File: src/rtl/alu_led_reader.sv
// alu_led_reader: drives the ALU operation/operand selects, then steps the
// LED byte select and samples the 8-bit LED bus to rebuild the 32-bit result
// and (optionally) the flag byte.
// Build option: define ALU_RD_FLAGS_EN to also read the flag byte at select 4.
// Without it only selects 0..3 are visited and flags is held at zero.
module alu_led_reader #(
  parameter int SETTLE = 2
) (
  input  logic        clk,
  input  logic        rst,
  input  logic        start,
  input  logic [2:0]  alu_op_in,
  input  logic [2:0]  ab_sel_in,
  output logic [2:0]  ALU_OP,
  output logic [2:0]  AB_SW,
  output logic [2:0]  F_LED_SW,
  input  logic [7:0]  LED,
  output logic [31:0] result,
  output logic [7:0]  flags,
  output logic        busy,
  output logic        done
);

  typedef enum logic [1:0] {
    S_IDLE   = 2'd0,
    S_WAIT   = 2'd1,
    S_SAMPLE = 2'd2,
    S_DONE   = 2'd3
  } state_t;

`ifdef ALU_RD_FLAGS_EN
  localparam int         NBYTES   = 5;
  localparam logic [2:0] LAST_SEL = 3'd4;
`else
  localparam int         NBYTES   = 4;
  localparam logic [2:0] LAST_SEL = 3'd3;
`endif

  // Counter runs 0..SETTLE-1 while in WAIT; the last value ends the settle.
  localparam logic [3:0] CNT_LAST = 4'(SETTLE - 1);

  state_t     state, state_nx;
  logic [3:0] cnt;
  logic [7:0] shadow    [NBYTES];
  logic [7:0] shadow_nx [NBYTES];
  logic       last_sel;

  assign last_sel = (F_LED_SW == LAST_SEL);

  // Pack the four result bytes, byte 0 in the least significant position.
  function automatic logic [31:0] pack_result(input logic [7:0] b0,
                                              input logic [7:0] b1,
                                              input logic [7:0] b2,
                                              input logic [7:0] b3);
    return {b3, b2, b1, b0};
  endfunction

  // State register.
  always_ff @(posedge clk) begin
    if (rst) state <= S_IDLE;
    else     state <= state_nx;
  end

  // Next-state logic.
  always_comb begin
    state_nx = state;
    case (state)
      S_IDLE:   if (start) state_nx = S_WAIT;
      S_WAIT:   if (cnt == CNT_LAST) state_nx = S_SAMPLE;
      S_SAMPLE: state_nx = last_sel ? S_DONE : S_WAIT;
      S_DONE:   state_nx = S_IDLE;
      default:  state_nx = S_IDLE;
    endcase
  end

  // Shadow contents after this cycle's sample, so the final byte can be
  // committed on the same edge that enters DONE.
  always_comb begin
    shadow_nx = shadow;
    if (state == S_SAMPLE) begin
      for (int i = 0; i < NBYTES; i++) begin
        if (F_LED_SW == 3'(i)) shadow_nx[i] = LED;
      end
    end
  end

  // Select drives, settle counter and byte capture.
  always_ff @(posedge clk) begin
    if (rst) begin
      ALU_OP   <= '0;
      AB_SW    <= '0;
      F_LED_SW <= '0;
      cnt      <= '0;
      for (int i = 0; i < NBYTES; i++) shadow[i] <= '0;
    end else begin
      case (state)
        S_IDLE: begin
          if (start) begin
            ALU_OP   <= alu_op_in;
            AB_SW    <= ab_sel_in;
            F_LED_SW <= '0;
            cnt      <= '0;
          end
        end
        S_WAIT: begin
          cnt <= cnt + 4'd1;
        end
        S_SAMPLE: begin
          shadow <= shadow_nx;
          cnt    <= '0;
          // The select stays on the last byte once the walk completes.
          if (!last_sel) F_LED_SW <= F_LED_SW + 3'd1;
        end
        default: begin
        end
      endcase
    end
  end

  // Result commit: loaded on the edge entering DONE so that result is
  // already valid while done is high; never updated partially.
  always_ff @(posedge clk) begin
    if (rst) begin
      result <= '0;
    end else if (state == S_SAMPLE && last_sel) begin
      result <= pack_result(shadow_nx[0], shadow_nx[1], shadow_nx[2], shadow_nx[3]);
    end
  end

`ifdef ALU_RD_FLAGS_EN
  // Flag byte commit, alongside the result.
  always_ff @(posedge clk) begin
    if (rst) begin
      flags <= '0;
    end else if (state == S_SAMPLE && last_sel) begin
      flags <= shadow_nx[4];
    end
  end
`else
  assign flags = 8'h00;
`endif

  // Status outputs registered from the next state: busy covers WAIT through
  // DONE, done marks the single DONE cycle.
  always_ff @(posedge clk) begin
    if (rst) begin
      busy <= 1'b0;
      done <= 1'b0;
    end else begin
      busy <= (state_nx != S_IDLE);
      done <= (state_nx == S_DONE);
    end
  end

endmodule

File: config.mk
export PLATFORM = asap7
export DESIGN_NAME = alu_led_reader
export DESIGN_NICKNAME = d
export VERILOG_FILES = /design/src/rtl/alu_led_reader.sv
export SDC_FILE = /design/constraint.sdc
export NUM_CORES = 1
export LEC_CHECK = 0
export ABC_AREA = 1
export BUFFER_PORTS_ARGS = -buffer_cell BUFx2_ASAP7_75t_R
export CAP_MARGIN = 40
export CORE_ASPECT_RATIO = 2
export CORE_MARGIN = 1
export CORE_UTILIZATION = 45
export CORNER = BC
export DETAILED_ROUTE_END_ITERATION = 10
export HOLD_SLACK_MARGIN = 12.0
export PLACE_DENSITY = 0.74
export SETUP_SLACK_MARGIN = 2.0
export SKIP_LAST_GASP = 1
export SLEW_MARGIN = 20
export SYNTH_ARGS = -nofsm -noshare
export SYNTH_HDL_FRONTEND = slang
export SYNTH_SLANG_ARGS = --single-unit
File: constraint.sdc
# times in ps, capacitances in fF
create_clock -name clk -period 230 [get_ports clk]
set_input_delay 11.5 -clock clk [delete_from_list [all_inputs] [get_ports clk]]
set_output_delay 11.5 -clock clk [all_outputs]
set_load 5 [all_outputs]
==> impl_metrics.tcl, run 1 <==
set metrics [dict create \
    fin_nets 524 \
    p_switching_mw 0.253 \
    ys_types 23 \
    hold_viol_final 0 \
    hold_path.class "in2reg" \
    h-tree-depth 3 \
    ant_nets 0 \
    cts_setup_buffers 0 \
    core_um2 112 \
    m3_length_um 558 \
    grt_usage_pct 7.72 \
    dieWidth_um 9.60 \
    synthToLayoutAreaGrowth_pct 23.2 \
    clkTransAtPathRegs_ps 19 \
    drtPass1Iterations 3 \
    worst-setup-path-type "reg2reg" \
    cts_hold_buf 56 \
    worstPathRequired_ps 276 \
    multiInputGateArea_um2 25.2 \
    combPwrFrac_pct 10.2 \
    p_clk_share_pct 38.0 \
    ios 68 \
    fin_tns_setup_ps 0 \
    dieArea_um2 165 \
    die_h_um 17.2 \
    synthesis.area_um2 52.0 \
    fin_crit_sh_pct 95.5 \
    cap_violations 0 \
    syn_area_per_cell_um2 0.131 \
    cts_sinks 73 \
    rsz0062_at_grt "no" \
    wl_m4_um 65 \
    cts_tree "built" \
    via_per_inst 5.61 \
    routedWlPerCell_um 1.58 \
    grt_max_degree 41 \
    grt_pass1_vias 3548 \
    rows 55 \
    drive_above_1_share_pct 30.1 \
    fillCellCount 614 \
    drcViolationCount 0 \
    skew_ps 2.99 \
    yosysSeqAreaShare_pct 41.0 \
    fin_ws_ps 10.4 \
    dp_slack_ps 31.1 \
    tightest_slew_ps 111 \
    n_antenna_cell 0 \
    gp_congestion 0.570 \
    grt-ovfl-total 0 \
    crit_fanout 19 \
    drtIter0Drc 32 \
    seqCellArea_um2 21.3 \
    swShare_pct 26.7 \
    crit_arrival_ps 266 \
    start_util_pct 46.3 \
    io_buffer_count 59 \
    endpoint_kind "flip-flop" \
    relSlewSlack_pct 65.5 \
    clock.fmax_ghz 4.55 \
    yosys_register_bits 73 \
    p_int_mw 0.695 \
    synthCells 397 \
    cts_root_buf "BUFx4" \
    cp-start-kind "flip-flop" \
    ys_warn_count 1 \
    clockBufferDepth 2 \
    vias 3488 \
    powerDensity_nw_per_um2 14800 \
    seqPwrFrac_pct 51.8 \
    grt_pass1_wl_um 1600 \
    drt-m2-wl_um 311 \
    min_period_ps 220 \
    status "completed" \
    ir_worst_vdd_mv 4.07 \
    drv_slew 0 \
    clk_latency_ps 47 \
    drt-total-wl_um 982 \
    cts_buffers 9 \
    dp_hpwl_um 713 \
    finalSetupViolations 0 \
    cts_resized 0 \
    p_leak_nw 37.2 \
]
-- routing by layer --
metal,GRT usage [%],share of wire [%],vias to the layer above
M1,-,-,1449
M2,13.8,32,1847
M3,17.6,57,142
M4,2.40,6.6,50
M5,3.40,4.8,0
M6,0,0,0
M7,0,0,-
-- placed cells by master (no fill, tap or decap) --
master | Yosys | routed
BUFx2 | 22 | 115
DFFHQNx1 | 73 | 73
AOI21x1 | 58 | 58
INVx1 | 57 | 57
NOR2x1 | 52 | 52
OAI21x1 | 40 | 40
NAND2x1 | 34 | 34
NOR3x1 | 17 | 17
NAND3x1 | 9 | 9
BUFx4 | 0 | 9
TIELOx1 | 1 | 8
AO21x1 | 7 | 7
BUFx3 | 4 | 6
INVx3 | 2 | 5
AND2x2 | 5 | 5
INVx2 | 3 | 3
NOR2x2 | 2 | 2
OR4x1 | 2 | 2
INVx5 | 0 | 2
BUFx6f | 1 | 2
INVx4 | 1 | 1
NAND3x2 | 1 | 1
OA21x2 | 1 | 1
AND4x1 | 1 | 1
BUFx24 | 0 | 1
BUFx4f | 4 | 1
-- per-stage QoR --
step	hold WS, ps	cells	utilization [%]	area, µm²	total power, mW
after floorplan	14.2	404	-	52.3	0.573
after global placement	27.7	550	51.7	58.0	0.586
after detailed placement	28.1	550	51.7	58.0	0.587
after CTS	14.2	622	57.0	64.0	0.953
after global routing	16.1	622	57.0	64.0	0.968
final	15.2	622	57.0	64.0	0.948
-- worst max-delay path, stage by stage (launching register included) --
cell      delay [ps]
DFFHQNx1          66
NAND3x2           30
NOR2x2            26
BUFx3             37
NAND2x1           14
BUFx2             16
AOI21x1            7
BUFx2             18
-- state kept, by name, summed over array words and instances, names as in the netlist, 2 cells and up --
| register | count |
|---|---|
| cnt | 4 |
| shadow | 24 |
| result | 32 |
| state | 2 |
| ALU_OP | 3 |
| F_LED_SW | 3 |
| AB_SW | 3 |
-- final timing paths --
kind / start / to / slack [ps] / cells after the start
worst min-delay path: start / busy / 15 / 5
worst min register to register: result[0] / result[0] / 46 / 3
worst max-delay path: state[0] / result[27] / 10 / 7
worst max register to register: state[0] / result[27] / 10 / 7
-- synthesized netlist by cell type, drive strengths merged --
cell type	instances	area share [%]
DFFHQN	73	41
INV	63	5.6
OAI21	40	9.0
AND2	5	0.84
NOR3	17	5.2
NAND2	34	5.7
TIELO	1	0.084
AO21	7	1.2
OA21	1	0.20
NAND3	10	3.3
AND4	1	0.20
NOR2	54	9.3
BUF	31	4.9
OR4	2	0.39
AOI21	58	13
-- kinds of logic (layout without fill, tap and decap cells) --
group	count (synthesis)	after routing	share of synthesized area, %
DFF	73	73	41.0
buffers and inverters	94	202	10.5
other	1	8	0.0842
and+or+nand+nor	123	123	25.1
AOI/OAI and AO/OA	106	106	23.4
-- layout make-up --
cell class,instances,area share [%]
inverters,63,4.53
multi-input cells,229,39.3
clock inverters,5,0.661
clock buffers,11,2.30
well taps,110,5.01
flip-flops and latches,73,33.3
tie cells,8,0.547
repair buffers,123,14.4
-- power by group through the flow --
stage                     logic (mW)  registers [mW]  clock network, mW
after global routing          0.0999           0.491              0.377
after floorplan               0.0668           0.507                  0
after CTS                     0.0958           0.491              0.366
after detailed placement      0.0773           0.510                  0
after global placement        0.0769           0.509                  0
final                         0.0964           0.491              0.361
No activity file was read; power rests on OpenSTA's default activity.
==> inputs of run 2 (changes only) <==
--- a/config.mk
+++ b/config.mk
@@ -8,7 +8,6 @@
 export ABC_AREA = 1
 export BUFFER_PORTS_ARGS = -buffer_cell BUFx2_ASAP7_75t_R
 export CAP_MARGIN = 40
-export CORE_ASPECT_RATIO = 2
 export CORE_MARGIN = 1
 export CORE_UTILIZATION = 45
 export CORNER = BC
==> impl_metrics.tcl, run 2 (same netlist as run 1, synthesis figures left out) <==
set metrics [dict create \
    rsz0062_at_grt "no" \
    worst-setup-path-type "reg2reg" \
    cts_root_buf "BUFx4" \
    finalCoreUtilization_pct 55.9 \
    r2r_start "state[0]" \
    dp_slack_ps 39.8 \
    fin_ws_ps 23.4 \
    hold_path.class "in2reg" \
    clkTransAtPathRegs_ps 17 \
    drtPass1Iterations 3 \
    synthToLayoutAreaGrowth_pct 21.2 \
    p_int_mw 0.735 \
    cts_tree "built" \
    drcViolationCount 0 \
    vias 3539 \
    min_period_ps 207 \
    tightest_slew_ps 104 \
    grt_usage_pct 7.61 \
    fin_tns_setup_ps 0 \
    via_per_inst 6.04 \
    max_stage_delay_ps 64 \
    h-tree-depth 3 \
    cts_hold_buf 52 \
    combPwrFrac_pct 9.7 \
    drt-total-wl_um 948 \
    grt-ovfl-total 0 \
    grt_pass1_vias 3549 \
    crit_end "result[31]" \
    crit_arrival_ps 246 \
    skew_ps 2.93 \
    grt_max_degree 41 \
    endpoint_kind "flip-flop" \
    hold_viol_final 0 \
    ir_worst_vdd_mv 8.03 \
    powerDensity_nw_per_um2 15500 \
    io_buffer_count 59 \
    seqPwrFrac_pct 50.4 \
    dieArea_um2 162 \
    layout_commonest_cell "BUFx2" \
    fin_crit_sh_pct 89.8 \
    dieWidth_um 12.7 \
    cts_sinks 73 \
    startpoint "state[0]" \
    clockBufferDepth 2 \
    cts_setup_buffers 0 \
    crit_fanout 14 \
    final_cell_mix "BUFx2, DFFHQNx1, AOI21x1" \
    cap_violations 0 \
    cp-start-kind "flip-flop" \
    reg2reg_to "result[31]" \
    largest_register_ffs 32 \
    clock.fmax_ghz 4.84 \
    clk_latency_ps 47 \
    ant_nets 0 \
    die_h_um 12.7 \
    place_inst 519 \
    drive_above_1_share_pct 29.5 \
    relSlewSlack_pct 67.6 \
    reg.largest.list "result x32, shadow x24, cnt x4" \
    p_switching_mw 0.242 \
    p_clk_share_pct 40.0 \
    rows 39 \
    reg2reg_slack_ps 23 \
    finalSetupViolations 0 \
    largest-register "result" \
    start_util_pct 46.2 \
    dp_hpwl_um 672 \
    swShare_pct 24.7 \
    routedWlPerCell_um 1.62 \
    n_antenna_cell 0 \
    status "completed" \
    ios 68 \
    cp_slowest_cell "DFFHQNx1" \
    cts_resized 0 \
    worstPathRequired_ps 270 \
    drv_slew 0 \
    final_cells 586 \
    p_leak_nw 37.2 \
    gp_congestion 0.529 \
    r2r_cells 7 \
    drtIter0Drc 76 \
    cts_buffers 9 \
    grt_pass1_wl_um 1590 \
    core_um2 113 \
    worstPathCellList "NAND3x2, NOR2x2, BUFx3, INVx2, NAND2x1, AOI21x1, BUFx2" \
    fin_nets 521 \
]
-- run 2: per-stage QoR --
step	instance area [µm²]	hold slack (ps)	power, mW
6_report	63.0	11.9	0.976
5_1_grt	63.0	12.7	0.999
4_1_cts	63.0	12.5	0.979
3_5_place_dp	57.1	27.8	0.587
3_3_place_gp	57.1	27.5	0.587
2_1_floorplan	52.3	14.2	0.573
-- run 2: critical path: cells and delay by family, from the launching register on --
kind / cells / cell delay, ps
compound gates: 1 / 10
buf+inv: 3 / 67
flops: 1 / 64
simple gates: 3 / 54
-- run 2: how the worst min path moves through the flow --
| stage | start | cells after the start | to | slack [ps] |
|---|---|---|---|---|
| floorplan | alu_op_in[2] | 2 | ALU_OP[2] | 14 |
| CTS | ab_sel_in[2] | 5 | AB_SW[2] | 12 |
| finish | rst | 4 | cnt[0] | 12 |
| detailed placement | alu_op_in[1] | 3 | ALU_OP[1] | 28 |
| global placement | ab_sel_in[1] | 3 | AB_SW[1] | 27 |
| global route | rst | 4 | cnt[0] | 13 |
-- run 2: metal layers --
layer  global-route usage, %  wire [µm]  vias to the layer above  part of all wire [%]
M2                      15.9        368                     1904                    39
M4                      2.94         69                       53                   7.3
M7                         0          0                        -                     0
M1                         -          -                     1442                     -
M6                         0          0                        0                     0
M5                      3.06         39                        0                   4.1
M3                      15.4        470                      140                    50
-- run 2: layout make-up --
type | instances | area, µm²
Inverter | 63 | 2.90
Tie cell | 8 | 0.350
Clock buffer | 12 | 1.82
Timing Repair Buffer | 120 | 8.94
Sequential cell | 73 | 21.3
Clock inverter | 3 | 0.219
Fill cell | 634 | 49.6
Multi-Input combinational cell | 229 | 25.2
Tap cell | 78 | 2.27
-- run 2: power by group through the flow --
stage | clock [mW] | sequential (mW) | combinational [mW]
floorplan | 0 | 0.507 | 0.0668
CTS | 0.393 | 0.492 | 0.0942
finish | 0.390 | 0.492 | 0.0945
global placement | 0 | 0.509 | 0.0772
detailed placement | 0 | 0.510 | 0.0775
global route | 0.409 | 0.492 | 0.0984
==> inputs of run 3 (changes only) <==
--- a/config.mk
+++ b/config.mk
@@ -9,11 +9,12 @@
 export BUFFER_PORTS_ARGS = -buffer_cell BUFx2_ASAP7_75t_R
 export CAP_MARGIN = 40
 export CORE_MARGIN = 1
-export CORE_UTILIZATION = 45
+export CORE_UTILIZATION = 55
 export CORNER = BC
+export CTS_BUF_LIST = BUFx16f_ASAP7_75t_R
 export DETAILED_ROUTE_END_ITERATION = 10
 export HOLD_SLACK_MARGIN = 12.0
-export PLACE_DENSITY = 0.74
+export PLACE_DENSITY = 0.85
 export SETUP_SLACK_MARGIN = 2.0
 export SKIP_LAST_GASP = 1
 export SLEW_MARGIN = 20
==> impl_metrics.tcl, run 3 (same netlist as run 1, synthesis figures left out) <==
set metrics [dict create \
    min_period_ps 194 \
    clkTransAtPathRegs_ps 9 \
    crit_fanout 9 \
    finalCoreUtilization_pct 68.2 \
    grt_pass1_wl_um 1530 \
    core_um2 91.3 \
    multiInputGateArea_um2 25.2 \
    hold_path.class "in2reg" \
    clockBufferDepth 2 \
    via_per_inst 6.14 \
    grt_pass1_vias 3341 \
    clk_latency_ps 37 \
    start_util_pct 56.9 \
    clock.fmax_ghz 5.17 \
    place_inst 509 \
    reg.largest.list "result x32, shadow x24, cnt x4" \
    startpoint "state[0]" \
    ios 68 \
    dp_slack_ps 37.4 \
    largest_register_ffs 32 \
    grt_max_degree 41 \
    worstPathCellList "INVx1, NOR3x1, NAND3x1, NAND2x1, NOR2x1" \
    layout_commonest_cell "BUFx2" \
    relSlewSlack_pct 55.3 \
    routedWlPerCell_um 1.63 \
    max_stage_delay_ps 63 \
    drive_above_1_share_pct 26.0 \
    fillCellCount 435 \
    fin_nets 496 \
    rsz0062_at_grt "no" \
    drcViolationCount 0 \
    cts_root_buf "BUFx16f" \
    fin_tns_setup_ps 0 \
    hold_viol_final 0 \
    worstPathRequired_ps 253 \
    n_antenna_cell 0 \
    cts_setup_buffers 0 \
    drt-total-wl_um 902 \
    cp_slowest_cell "DFFHQNx1" \
    ant_nets 0 \
    p_leak_nw 37.2 \
    drtPass1Iterations 3 \
    skew_ps 2.35 \
    r2r_start "state[0]" \
    ir_worst_vdd_mv 8.33 \
    fin_crit_sh_pct 84.1 \
    cts_buffers 9 \
    reg2reg_to "shadow[22]" \
    endpoint_kind "flip-flop" \
    crit_arrival_ps 217 \
    dieWidth_um 11.7 \
    gp_congestion 0.529 \
    fin_ws_ps 36.5 \
    io_buffer_count 59 \
    final_cells 554 \
    tightest_slew_ps 143 \
    path_depth 5 \
    dieArea_um2 137 \
    powerDensity_nw_per_um2 18800 \
    largest-register "result" \
    grt-ovfl-total 0 \
    finalSetupViolations 0 \
    final_cell_mix "BUFx2, DFFHQNx1, AOI21x1" \
    die_h_um 11.7 \
    crit_end "shadow[22]" \
    r2r_cells 5 \
    grt_usage_pct 8.60 \
    cap_violations 0 \
    vias 3402 \
    fin_area_um2 62.3 \
    worst-setup-path-type "reg2reg" \
    reg2reg_slack_ps 36 \
    placed_cell_area_um2 56.8 \
    dp_hpwl_um 625 \
    h-tree-depth 3 \
    cts_tree "built" \
    worst_path_dominant_cell_family "simple AND/OR/NAND/NOR gates" \
    path_buf_inv 1 \
    p_total_mw 1.17 \
    status "completed" \
    synthToLayoutAreaGrowth_pct 19.9 \
    hold_slack_ps 13.3 \
    seqCellArea_um2 21.3 \
    drtIter0Drc 40 \
    drv_slew 0 \
    rows 35 \
    cp-start-kind "flip-flop" \
    cts_sinks 73 \
]
run 3: worst min-delay path, cell delays in order:
cell,delay [ps]
BUFx2,10
BUFx2,12
BUFx2,13
OAI21x1,8
AOI21x1,6
run 3: report_power, final:
part | internal [mW] | total (mW) | switching (mW)
Clock | 0.366 | 0.582 | 0.217
Sequential | 0.491 | 0.498 | 0.00714
Combinational | 0.0299 | 0.0881 | 0.0582
run 3: area by class of cell:
cell class                 count  area share [%]
timing repair buffer          95            11.6
sequential                    73            34.2
inverter                      63            4.66
clock inverter                 7           0.726
tie                            8           0.562
multi-input combinational    229            40.4
clock buffer                   9            4.63
tap                           70            3.28
run 3: metal layers:
layer	wire length (µm)	part of all wire (%)	global-route usage, %	vias to the layer above
M1	-	-	-	1393
M2	362	40	18.9	1817
M3	436	48	17.2	135
M4	60	6.7	2.67	57
M5	42	4.7	3.26	0
M6	0	0	0	0
M7	0	0	0	-
run 3: worst min-delay path by stage:
| stage | startpoint | to | slack (ps) | cells past startpoint |
|---|---|---|---|---|
| after floorplan | alu_op_in[2] | ALU_OP[2] | 14 | 2 |
| after global placement | alu_op_in[1] | ALU_OP[1] | 28 | 3 |
| after detailed placement | alu_op_in[0] | ALU_OP[0] | 28 | 3 |
| after CTS | alu_op_in[1] | ALU_OP[1] | 13 | 5 |
| after global routing | alu_op_in[1] | ALU_OP[1] | 14 | 5 |
| final | alu_op_in[1] | ALU_OP[1] | 13 | 5 |
run 3: timing repair:
action	CTS	global route
hold endpoints to repair	13	0
hold buffers	29	0
setup endpoints to repair	0	0
gates resized for setup	0	0
